**config.mk**
```make
export PLATFORM = asap7
export DESIGN_NAME = serial_in
export DESIGN_NICKNAME = d
export VERILOG_FILES = /design/src/rtl/serial_in.sv
export SDC_FILE = /design/constraint.sdc
export NUM_CORES = 1
export LEC_CHECK = 0
export ABC_AREA = 1
export ABC_CLOCK_PERIOD_IN_PS = 495
export BUFFER_PORTS_ARGS = -buffer_cell BUFx2_ASAP7_75t_R
export CORE_AREA = 0.5 0.5 6.2 6.4
export CORNER = WC
export DETAILED_ROUTE_END_ITERATION = 7
export DIE_AREA = 0 0 6.7 6.9
export PLACE_DENSITY = 0.71
export SETUP_SLACK_MARGIN = 20.0
export SYNTH_ARGS = -nofsm -noshare
export SYNTH_HDL_FRONTEND = slang
export SYNTH_SLANG_ARGS = --single-unit
```
**constraint.sdc**
```tcl
# times in ps, capacitances in fF
create_clock -name dataClk -period 495 [get_ports dataClk]
set_clock_uncertainty 20 [all_clocks]
set_input_delay 49.5 -clock dataClk [delete_from_list [all_inputs] [get_ports dataClk]]
set_output_delay 49.5 -clock dataClk [all_outputs]
set_load 2 [all_outputs]
```
**src/rtl/serial_in.sv**
```systemverilog
// -----------------------------------------------------------------------------
// serial_in -- serial-to-parallel byte receiver
//
// Receives frames from a one-bit-per-clock serial line that idles high.
// Frame: start bit (0), then 8 data bits MSB first, then the line returns high
// (stop bit). There is no oversampling; every dataClk rising edge samples
// exactly one bit. A received byte is held in a one-deep holding register
// until the consumer accepts it.
//
// Optional build macro:
//   FRAME_CHECK_EN  - adds STOP and WAIT_HIGH states. The stop bit is sampled
//                     on its own edge. A 0 there drops the byte, pulses
//                     frameErr, and the receiver waits for the line to go
//                     high again. Without the macro the byte completes on
//                     the last data bit and frameErr is tied low.
//
// Ports:
//   dataClk          in   clock, all state changes on the rising edge
//   rst_n            in   asynchronous active-low reset; release is synchronized
//   serialDataIn     in   serial line, idle high
//   dataReady        in   consumer accepts the held byte (ignored when empty)
//   parallelDataOut  out  [7:0] last loaded byte
//   dataValid        out  parallelDataOut holds an unconsumed byte
//   overrun          out  sticky: a completed byte was dropped (cleared by reset)
//   frameErr         out  one-cycle pulse on a bad stop bit
//
// Handshake: a byte is transferred on a rising edge where dataValid=1 and
// dataReady=1. dataValid may not drop without such a transfer. A new byte
// may be loaded on the same edge that the held byte is transferred.
// -----------------------------------------------------------------------------
module serial_in (
    input  logic       dataClk,
    input  logic       rst_n,
    input  logic       serialDataIn,
    input  logic       dataReady,
    output logic [7:0] parallelDataOut,
    output logic       dataValid,
    output logic       overrun,
    output logic       frameErr
);

`ifdef FRAME_CHECK_EN
    typedef enum logic [1:0] {
        IDLE      = 2'd0,
        DATA      = 2'd1,
        STOP      = 2'd2,
        WAIT_HIGH = 2'd3
    } state_t;
`else
    typedef enum logic {
        IDLE = 1'b0,
        DATA = 1'b1
    } state_t;
`endif

    // FSM state; kept as a named signal so checkers can bind to it.
    state_t     state;
    state_t     stateNext;

    logic [2:0] bitCnt;
    logic [2:0] bitCntNext;
    logic [7:0] shiftReg;
    logic [7:0] shiftNext;

    // Completion strobe and the byte to load on that edge.
    logic       byteDone;
    logic [7:0] byteNext;

`ifdef FRAME_CHECK_EN
    logic       frameBad;
`endif

    // -------------------------------------------------------------------------
    // Reset release. Assertion is asynchronous through every flop. runEn
    // follows release by one edge, so the first edge that updates state is
    // the second rising edge after rst_n goes high.
    // -------------------------------------------------------------------------
    logic runEn;

    always_ff @(posedge dataClk or negedge rst_n) begin
        if (!rst_n) begin
            runEn <= 1'b0;
        end else begin
            runEn <= 1'b1;
        end
    end

    // -------------------------------------------------------------------------
    // Receive FSM: state register
    // -------------------------------------------------------------------------
    always_ff @(posedge dataClk or negedge rst_n) begin
        if (!rst_n) begin
            state    <= IDLE;
            bitCnt   <= 3'd0;
            shiftReg <= 8'h00;
        end else if (runEn) begin
            state    <= stateNext;
            bitCnt   <= bitCntNext;
            shiftReg <= shiftNext;
        end
    end

    // -------------------------------------------------------------------------
    // Receive FSM: next state and completion decode
    // -------------------------------------------------------------------------
    always_comb begin
        stateNext  = state;
        bitCntNext = bitCnt;
        shiftNext  = shiftReg;
        byteDone   = 1'b0;
        byteNext   = shiftReg;
`ifdef FRAME_CHECK_EN
        frameBad   = 1'b0;
`endif

        case (state)
            IDLE: begin
                // A sampled 0 is the start bit. A 1 keeps the line idle.
                if (!serialDataIn) begin
                    stateNext  = DATA;
                    bitCntNext = 3'd0;
                end
            end

            DATA: begin
                shiftNext  = {shiftReg[6:0], serialDataIn};
                // 3-bit counter wraps 7 -> 0 on the last data bit.
                bitCntNext = bitCnt + 3'd1;
                if (bitCnt == 3'd7) begin
`ifdef FRAME_CHECK_EN
                    stateNext = STOP;
`else
                    // The byte is complete on this edge. Return to IDLE
                    // so a start bit on the very next edge is accepted.
                    stateNext = IDLE;
                    byteDone  = 1'b1;
                    byteNext  = {shiftReg[6:0], serialDataIn};
`endif
                end
            end

`ifdef FRAME_CHECK_EN
            STOP: begin
                if (serialDataIn) begin
                    stateNext = IDLE;
                    byteDone  = 1'b1;
                end else begin
                    // Bad stop bit. Drop the byte and do not accept a new
                    // start until the line has been seen high again.
                    stateNext = WAIT_HIGH;
                    frameBad  = 1'b1;
                end
            end

            WAIT_HIGH: begin
                if (serialDataIn) begin
                    stateNext = IDLE;
                end
            end
`endif

            default: begin
                stateNext = IDLE;
            end
        endcase
    end

    // -------------------------------------------------------------------------
    // Holding register and status flags.
    // A completing byte loads when the holder is empty or is being emptied
    // on this same edge. Otherwise the new byte is lost and overrun sets.
    // parallelDataOut changes only on a load.
    // -------------------------------------------------------------------------
    always_ff @(posedge dataClk or negedge rst_n) begin
        if (!rst_n) begin
            parallelDataOut <= 8'h00;
            dataValid       <= 1'b0;
            overrun         <= 1'b0;
        end else if (runEn) begin
            if (byteDone) begin
                if (!dataValid || dataReady) begin
                    parallelDataOut <= byteNext;
                    dataValid       <= 1'b1;
                end else begin
                    overrun <= 1'b1;
                end
            end else if (dataValid && dataReady) begin
                dataValid <= 1'b0;
            end
        end
    end

`ifdef FRAME_CHECK_EN
    // One-cycle pulse, registered on the edge that sampled the bad stop bit.
    always_ff @(posedge dataClk or negedge rst_n) begin
        if (!rst_n) begin
            frameErr <= 1'b0;
        end else if (runEn) begin
            frameErr <= frameBad;
        end
    end
`else
    assign frameErr = 1'b0;
`endif

endmodule
```
==> results of run 1 <==
[registers in the layout, indices dropped and copies added (netlist names)]
signal / count
state: 1
runEn: 1
shiftReg: 7
dataValid: 1
bitCnt: 3
parallelDataOut: 8
overrun: 1
[worst min-delay path, stage by stage]
cell and delay [ps]:
BUFx2 23, BUFx2 28, INVx1 18, OAI21x1 15
[cells in the final DEF, fill, tap and decap left out, drive strengths merged]
| master | instances |
|---|---|
| INV | 17 |
| NAND2 | 3 |
| TIEHI | 23 |
| OAI22 | 1 |
| AO21 | 10 |
| TIELO | 1 |
| DFFASRHQN | 22 |
| AOI22 | 1 |
| NOR2 | 11 |
| OAI21 | 20 |
| NAND3 | 2 |
| AND2 | 1 |
| OR3 | 1 |
| NOR3 | 1 |
| OR2 | 1 |
| AO22 | 1 |
| BUF | 20 |
[metal layers]
layer / vias up / wire length [um]
M1: 360 / -
M2: 506 / 77
M3: 32 / 119
M4: 13 / 12
M5: 0 / 9
M6: 0 / 0
M7: - / 0
[cell type report]
class | count | area (um2)
tie cells | 24 | 1.05
well taps | 42 | 1.22
fillers | 165 | 12.8
inverters | 17 | 0.802
repair buffers | 16 | 1.17
clock buffers | 4 | 0.394
multi-input cells | 53 | 6.05
flip-flops and latches | 22 | 8.34
[timing repair]
action | 4_1_cts | 5_1_grt
hold buffers | 3 | 0
hold endpoints to repair | 24 | 0
gates resized for setup | 0 | 0
[worst paths after layout]
kind,from,to,slack [ps],depth (start not counted)
worst max-delay path,state,bitCnt[0],116,5
worst min-delay path,serialDataIn,parallelDataOut[0],9,4
worst max register to register,state,bitCnt[0],116,5
worst min register to register,shiftReg[3],parallelDataOut[4],70,1
max in group asynchronous,rst_n,bitCnt[2],396,3
min in group asynchronous,rst_n,parallelDataOut[3],12,3
[through the flow]
step / hold slack (ps) / instance area, um2 / setup slack, ps / std cells / power [uW]
6_report: 8.52 / 19.0 / 116 / 178 / 153
2_1_floorplan: 1.25 / 16.6 / 176 / 119 / 120
5_1_grt: 4.36 / 19.0 / 103 / 178 / 159
4_1_cts: 7.92 / 19.0 / 117 / 178 / 154
3_3_place_gp: 61.8 / 18.4 / 133 / 171 / 131
3_5_place_dp: 61.7 / 18.4 / 125 / 171 / 132
[cells by family (layout without fill, tap and decap cells)]
kind of cell | count (synthesis) | count (layout) | share of synthesized area, %
flip-flops | 22 | 22 | 53.4
other | 2 | 24 | 0.560
buffers and inverters | 20 | 37 | 7.28
AO/OA/AOI/OAI | 33 | 33 | 23.3
AND/OR/NAND/NOR | 20 | 20 | 15.4
[power by group through the flow]
| stage | Sequential [uW] | Combinational, uW | Clock (uW) |
|---|---|---|---|
| final | 71.1 | 59.6 | 22.3 |
| after global routing | 72.1 | 63.4 | 23.9 |
| after CTS | 71.2 | 60.0 | 22.6 |
| after detailed placement | 72.4 | 59.6 | 0 |
| after global placement | 72.1 | 58.7 | 0 |
| after floorplan | 70.9 | 49.2 | 0 |
==> run_results.csv, run 1 <==
group,metric,value,unit
status,outcome,"finished clean",
placed_design,place_congestion,0.472,
clocking,cts_root_buffer,"BUFx2",
route,vias,911,
worst_setup_path,cp.arrival,405,ps
floorplanning,initial_core_util,49.0,%
logic_synthesis,synth_top_area_share,53.4,%
logic_synthesis,synth_sequential_area_ratio,53.4,%
logic_synthesis,ys_types,23,
sta,fin_crit_sh,76.5,%
power_and_ir_drop,p_leak,0.158,uW
placed_design,numPortBuffers,13,
logic_synthesis,yosys_warnings,1,
floorplanning,dieArea,46.2,um2
sta,rsz0062_at_grt,"false",
worst_setup_path,setup.worst_path.class,"reg2reg",
hold_path,hp-class,"in2reg",
placed_design,hpwl,169,um
power_and_ir_drop,seq_power_share,46.5,%
flow_run,maxCapViolCount,0,
route,drtPass1Iterations,3,
grt,grt_pass1_vias,876,
sta,relSlewSlack,53.4,%
final_layout,final_layout_size_suffix_gt1_share,22.8,%
clocking,cts_sinks,22,
final_layout,area_growth,21.9,%
clocking,cts_tree,"built",
worst_setup_path,worstPathMaxFanout,11,
route,ant_nets,0,
logic_synthesis,synth-main-ff-cell,"DFFASRHQNx1",
grt,m2_usage,15.1,%
final_layout,diodes,0,
sta,tightest_slew,149,ps
clocking,cts-buffers-inserted,3,
grt,grt_util_m4,1.14,%
worst_setup_path,critPathCaptureType,"flop",
grt,m3_usage,13.5,%
clocking,htreeDepth,1,
grt,grt_start_max_net_pins,23,
floorplanning,num_rows,21,
worst_setup_path,critPathBufInv,1,
power_and_ir_drop,netSwitchingFraction,39.5,%
route,routed_wl,219,um
floorplanning,num_io_pins,15,
sta,setup_viol,0,
logic_synthesis,yosys.area.top_type,"DFFASRHQNx1",
power_and_ir_drop,p_sw,60.4,uW
floorplanning,dieHeight,6.90,um
clocking,clkLatencyLatePin,71,ps
clocking,clk_pin_slew,58,ps
logic_synthesis,synth_seq_cells,22,
floorplanning,core,31.8,um2
worst_setup_path,cpPeakStageDelay,123,ps
sta,hold_viol,0,
final_layout,fin_util,59.8,%
worst_setup_path,crit_required,522,ps
route,drtIter0Drc,19,
sta,slew_viol_final,0,
logic_synthesis,syn_inst,97,
power_and_ir_drop,pwr_density_cell,8040,mW/mm2
worst_setup_path,crit_chain,"NOR2x2 > INVx2 > NAND2x1 > NOR2x1 > AO21x1",
worst_setup_path,startpoint_type,"flop",
route,wire_per_inst,1.23,um
grt,grt_pass1_wl,380,um
route,post-route-drc-count,0,
route,vias_per_cell,5.12,
grt,grt.busiest_layer,"M2",
worst_setup_path,critPathTopFamily,"simple AND/OR/NAND/NOR gates",
power_and_ir_drop,clkPwrFrac,14.6,%
power_and_ir_drop,ir_drop,4.10,mV
logic_synthesis,synthTopCellsByCount,"DFFASRHQNx1 (22), OAI21x1 (20), INVx1 (14)",
power_and_ir_drop,combPwrFrac,39.0,%
sta,fmax,2.64,GHz
logic_synthesis,syn_area_per_cell,0.161,um2
grt,grt_use_total,6.68,%
floorplanning,chipWidth,6.70,um
logic_synthesis,async_flop_share,100,%
logic_synthesis,synth_most_common_cell,"DFFASRHQNx1",
worst_setup_path,cp_slowest_cell,"DFFASRHQNx1",
power_and_ir_drop,internal-power,92.4,uW
sta,fin_tns_setup,0,ps
sta,fin_crit,379,ps
clocking,cts_setup_buffers,0,
clocking,clk_path_buf_depth,2,
final_layout,nets,141,
logic_synthesis,synthTopCellsByArea,"DFFASRHQNx1 (53%), OAI21x1 (15%), AO21x1 (5.6%)",
logic_synthesis,synthesis.area,15.6,um2
grt,grt_overflow,0,
Note: power is estimated with default switching activity, not from simulation.
==> run 2: changes to the inputs <==
- ABC_CLOCK_PERIOD_IN_PS: 495 -> 320
- PLACE_DENSITY: 0.71 -> 0.73
- clock period: 495 -> 320 ps (I/O delays scaled with it)
==> run 2 against run 1 <==
Cell count is 9.0% higher. Flip-flop and latch count did not move. Critical path depth down 1. Non-clock buffer count grew 16. Sequential share of layout area decreased by 4.0 points. Utilization increased by 6.0 points. Clock-buffer cell count fell by 1. Global-route usage up 0.90 points. Largest cell class unchanged. Wire length is 12% higher. Setup slack lost 110 ps. The run now ends with negative hold slack unresolved. Register-to-register slack worse by 110 ps. Largest power group is now combinational cells.
==> run_results.csv, run 2 (synthesis results as in run 1) <==
group,metric,value,unit
status,outcome,"finished, violations left",
status,violations,"negative hold slack",
placed_design,place_congestion,0.474,
clocking,cts-buffers-inserted,3,
clocking,htreeDepth,1,
floorplanning,chipWidth,6.70,um
sta,rsz0062_at_grt,"true",
grt,grt_pass1_wl,441,um
final_layout,nets,158,
clocking,cts_tree,"built",
sta,slew_viol_final,0,
clocking,clk_path_buf_depth,2,
sta,relSlewSlack,53.9,%
route,drtIter0Drc,30,
final_layout,largestRegisters,"parallelDataOut (8), shiftReg (7), bitCnt (3)",
worst_setup_path,startpoint_type,"flop",
route,vias_per_cell,5.19,
route,post-route-drc-count,0,
floorplanning,core,31.8,um2
grt,grt_pass1_vias,1035,
worst_setup_path,setup.worst_path.class,"reg2reg",
sta,tightest_slew,147,ps
worst_setup_path,cp.arrival,344,ps
floorplanning,initial_core_util,49.0,%
final_layout,final_cell_mix,"BUFx2 (28), TIEHIx1 (23), DFFASRHQNx1 (22), OAI21x1 (20), INVx1 (13)",
clocking,cts_root_buffer,"BUFx2",
route,vias,1006,
clocking,clkLatencyLatePin,68,ps
power_and_ir_drop,ir_drop,6.55,mV
worst_setup_path,worstPathMaxFanout,3,
power_and_ir_drop,pwr_density_cell,12000,mW/mm2
clocking,clk_pin_slew,53,ps
grt,grt_use_total,7.59,%
sta,hold_viol,5,
grt,grt_overflow,0,
floorplanning,dieHeight,6.90,um
final_layout,final_cell_area,20.9,um2
power_and_ir_drop,total_power,251,uW
flow_run,maxCapViolCount,0,
placed_design,placed_cell_area,19.1,um2
worst_setup_path,crit_required,347,ps
sta,fin_crit,316,ps
sta,hold_slack,-0.825,ps
hold_path,hp-class,"in2async",
placed_design,hpwl,188,um
route,drtPass1Iterations,3,
route,ant_nets,0,
final_layout,mostFrequentLayoutCell,"BUFx2",
placed_design,numPortBuffers,13,
sta,fmax,3.16,GHz
power_and_ir_drop,p_leak,0.191,uW
route,wire_per_inst,1.26,um
floorplanning,num_rows,21,
final_layout,diodes,0,
worst_setup_path,critPathCaptureType,"flop",
final_layout,fill_cells,170,
grt,grt_start_max_net_pins,23,
final_layout,largest_reg_flops,8,
clocking,cts_sinks,22,
final_layout,final_layout_size_suffix_gt1_share,32.9,%
route,routed_wl,245,um
final_layout,area_growth,34.0,%
sta,fin_crit_sh,98.8,%
floorplanning,dieArea,46.2,um2
final_layout,top_register,"parallelDataOut",
sta,setup_viol,0,
floorplanning,num_io_pins,15,
## run 2: worst paths after layout
kind	cells past startpoint	startpoint	slack, ps	endpoint
max in group asynchronous	3	rst_n	238	bitCnt[0]
worst min-delay path	3	rst_n	-0.8	parallelDataOut[4]
worst max register to register	4	bitCnt[0]	4	bitCnt[1]
worst min register to register	1	shiftReg[2]	67	shiftReg[3]
worst max-delay path	4	bitCnt[0]	4	bitCnt[1]
min in group dataClk	4	serialDataIn	18	shiftReg[0]
## run 2: area by class of cell
cell class / count / area [um2] / area share, %
Clock buffer: 3 / 0.219 / 1.05
Inverter: 17 / 0.846 / 4.04
Multi-Input combinational cell: 54 / 6.46 / 30.9
Sequential cell: 22 / 8.34 / 39.9
Tap cell: 42 / 1.22 / 5.85
Tie cell: 24 / 1.05 / 5.02
Timing Repair Buffer: 32 / 2.78 / 13.3
## run 2: per-layer routing
layer / share of wire [%] / up-vias / wire length, um / GRT usage [%]
M7: 0 / - / 0 / 0
M6: 0 / 0 / 0 / 0
M1: - / 396 / - / -
M4: 4.5 / 13 / 11 / 1.51
M2: 37 / 561 / 90 / 16.7
M5: 2.9 / 0 / 7 / 2.72
M3: 56 / 36 / 136 / 16.2
## run 2: power by group
group	switching, uW	internal [uW]	total [uW]	leakage [uW]
logic	64.9	51.9	117	0.140
registers	18.6	90.0	109	0.0479
clock network	17.5	7.62	25.2	0.00283
## run 2: worst max-delay path: stages (launching register included)
cell         delay (ps)
DFFASRHQNx1         128
BUFx2                52
AND2x2               33
OR3x1                48
OAI21x1              14
## run 2: timing repair
action,CTS,global route
resized for setup,7,7
pin swaps,4,3
hold buffers,4,0
setup endpoints to repair,14,18
setup buffers,7,0
endpoints found under the hold margin,25,0
gates cloned,1,0
## run 2: metrics by stage
stage                     TNS [ps]  worst slack [ps]  cells  hold slack [ps]  utilization [%]
after floorplan                  0             0.655    119            -16.2                -
after global placement           0              8.75    179             43.3             60.1
final                            0              3.72    194           -0.825             65.7
after global routing         -15.0             -5.58    194             2.90             65.7
after CTS                        0             0.892    194             2.23             65.1
after detailed placement         0            0.0277    179             44.5             60.1
==> run 3: changes to the inputs <==
- ABC_AREA: 1 -> 0
- CORE_AREA: 0.5 0.5 6.2 6.4 -> 0.5 0.5 6.1 6.3
- DIE_AREA: 0 0 6.7 6.9 -> 0 0 6.6 6.8
- PLACE_DENSITY: 0.73 -> 0.72
==> run 3 against run 2 <==
The run ends with negative hold slack, negative setup slack unresolved. Clock-buffer cell count is the same. Critical path depth is the same. Die area shrank 2.9%. Clock power is essentially flat. Critical endpoint is now overrun. Largest cell class unchanged.
==> run_results.csv, run 3 <==
group,metric,value,unit
status,outcome,"finished, violations left",
status,violations,"negative hold slack, negative setup slack",
sta,setup_viol,11,
final_layout,area_growth,31.7,%
flow_run,maxCapViolCount,0,
floorplanning,chipWidth,6.60,um
sta,fin_crit,342,ps
power_and_ir_drop,ir_drop,8.55,mV
clocking,cts_tree,"built",
worst_setup_path,crit_cells,4,
floorplanning,dieArea,44.9,um2
final_layout,largestRegisters,"parallelDataOut (8), shiftReg (7), bitCnt (3)",
worst_setup_path,critPathCaptureType,"flop",
hold_path,hp-class,"in2async",
logic_synthesis,synthTopCellsByArea,"DFFASRHQNx1 (57%), OA21x2 (9.7%), AOI21x1 (5.6%)",
worst_setup_path,reg2reg_slack,-22,ps
worst_setup_path,critPathTopFamily,"simple AND/OR/NAND/NOR gates",
final_layout,fin_util,61.9,%
floorplanning,num_io_pins,15,
route,ant_nets,0,
final_layout,mostFrequentLayoutCell,"BUFx2",
final_layout,largest_reg_flops,8,
route,top_layer_used,"M5",
logic_synthesis,syn_area_per_cell,0.158,um2
clocking,cts-buffers-inserted,3,
sta,setup_slack,-22.1,ps
worst_setup_path,r2r_start,"bitCnt[1]",
route,wl_m3,135,um
final_layout,nets,152,
logic_synthesis,ys_types,19,
grt,grt_pass1_vias,947,
power_and_ir_drop,seq_power_share,44.0,%
worst_setup_path,critPathBufInv,1,
clocking,htreeDepth,1,
worst_setup_path,worstPathMaxFanout,3,
worst_setup_path,r2r_cells,4,
power_and_ir_drop,netSwitchingFraction,35.3,%
sta,hold_viol,2,
sta,fmax,2.92,GHz
floorplanning,core,31.2,um2
logic_synthesis,syn_inst,93,
grt,grt_overflow,0,
logic_synthesis,synth_most_common_cell,"DFFASRHQNx1",
floorplanning,initial_core_util,47.0,%
sta,relSlewSlack,54.1,%
logic_synthesis,async_flop_share,100,%
clocking,clk_pin_slew,53,ps
floorplanning,dieHeight,6.80,um
power_and_ir_drop,clkPwrFrac,8.8,%
route,vias,992,
sta,fin_crit_sh,107,%
logic_synthesis,yosys_warnings,1,
worst_setup_path,crit_chain,"OR5x2 > BUFx6f > OR3x1 > NAND2x1",
worst_setup_path,cpPeakStageDelay,102,ps
sta,rsz0062_at_grt,"true",
clocking,clk_path_buf_depth,2,
final_layout,diodes,0,
placed_design,place_congestion,0.474,
sta,fin_tns_setup,-196,ps
grt,grt_pass1_wl,401,um
clocking,cts_root_buffer,"BUFx2",
sta,slew_viol_final,0,
power_and_ir_drop,p_sw,100,uW
route,wire_per_inst,1.28,um
route,routed_wl,241,um
final_layout,final_cell_mix,"BUFx2 (27), TIEHIx1 (23), DFFASRHQNx1 (22), OA21x2 (14), INVx1 (13)",
worst_setup_path,cp.arrival,367,ps
logic_synthesis,synth_seq_cells,22,
placed_design,hpwl,162,um
route,vias_per_cell,5.28,
worst_setup_path,startpoint_type,"flop",
final_layout,top_register,"parallelDataOut",
worst_setup_path,setup.worst_path.class,"reg2reg",
sta,hold_slack,-0.461,ps
clocking,cts_sinks,22,
power_and_ir_drop,combPwrFrac,47.2,%
worst_setup_path,cp_slowest_cell,"DFFASRHQNx1",
logic_synthesis,synth-main-ff-cell,"DFFASRHQNx1",
logic_synthesis,synth_sequential_area_ratio,56.9,%
route,post-route-drc-count,0,
power_and_ir_drop,p_leak,0.180,uW
final_layout,final_cell_area,19.3,um2
placed_design,numPortBuffers,13,
power_and_ir_drop,pwr_density_cell,14700,mW/mm2
power_and_ir_drop,internal-power,183,uW
logic_synthesis,synthesis.area,14.7,um2
final_layout,final_layout_size_suffix_gt1_share,39.0,%
grt,grt_start_max_net_pins,23,
route,wl_m4,12,um
logic_synthesis,yosys.area.top_type,"DFFASRHQNx1",
sta,tightest_slew,147,ps
grt,grt_use_total,7.38,%
route,wl_m2,86,um
route,drtIter0Drc,22,
clocking,clkLatencyLatePin,68,ps
worst_setup_path,crit_required,345,ps
logic_synthesis,synthTopCellsByCount,"DFFASRHQNx1 (22), INVx1 (14), OA21x2 (14)",
floorplanning,num_rows,21,
placed_design,placed_cell_area,18.2,um2
logic_synthesis,synth_top_area_share,56.9,%
route,drtPass1Iterations,2,
worst_setup_path,rr_endpoint,"overrun",
-- run 3: kinds of logic after synthesis --
| family | after synthesis | synth area share (%) |
|---|---|---|
| AOI/OAI and AO/OA | 30 | 21.5 |
| buffers and inverters | 18 | 7.46 |
| DFF | 22 | 56.9 |
| other | 2 | 0.596 |
| and+or+nand+nor | 21 | 13.6 |
-- run 3: through the flow --
stage	setup WS (ps)	std cells	power (uW)
2_1_floorplan	-55.1	115	215
3_3_place_gp	-19.6	176	245
3_5_place_dp	-24.4	176	248
4_1_cts	-21.5	187	281
5_1_grt	-28.8	188	294
6_report	-22.1	188	283
-- run 3: layout make-up --
type | count | area (um2)
fillers | 183 | 11.9
flip-flops and latches | 22 | 8.34
multi-input cells | 51 | 5.21
repair buffers | 32 | 2.65
well taps | 42 | 1.22
tie cells | 24 | 1.05
inverters | 14 | 0.627
clock buffers | 3 | 0.219
-- run 3: worst max-delay path by stage --
stage	from	end	slack (ps)
after floorplan	bitCnt[1]	parallelDataOut[1]	-55
after global placement	bitCnt[1]	overrun	-20
after detailed placement	bitCnt[1]	overrun	-24
after CTS	state	overrun	-22
after global routing	bitCnt[1]	overrun	-29
final	bitCnt[1]	overrun	-22
-- run 3: timing repair --
item,in CTS,in global routing
endpoints found under the setup margin,19,22
gates resized for setup,8,2
pin swaps,4,1
endpoints found under the hold margin,28,0
cloned,1,0
setup buffers,3,1
hold buffers,5,0
-- run 3: layer usage --
metal	GRT usage, %	vias up
M4	1.81	15
M6	0	0
M2	14.1	553
M1	-	379
M5	2.52	0
M3	17.4	45
M7	0	-
-- run 3: worst min-delay path, cell delays in order --
cell and delay, ps:
BUFx2 19, BUFx2 22, BUFx2 73
-- run 3: power groups by stage --
stage,Clock [uW],Sequential [uW],Combinational (uW)
floorplan,0,130,85.8
global placement,0,126,119
detailed placement,0,127,121
CTS,25.2,125,131
global route,27.2,126,140
finish,25.0,125,134
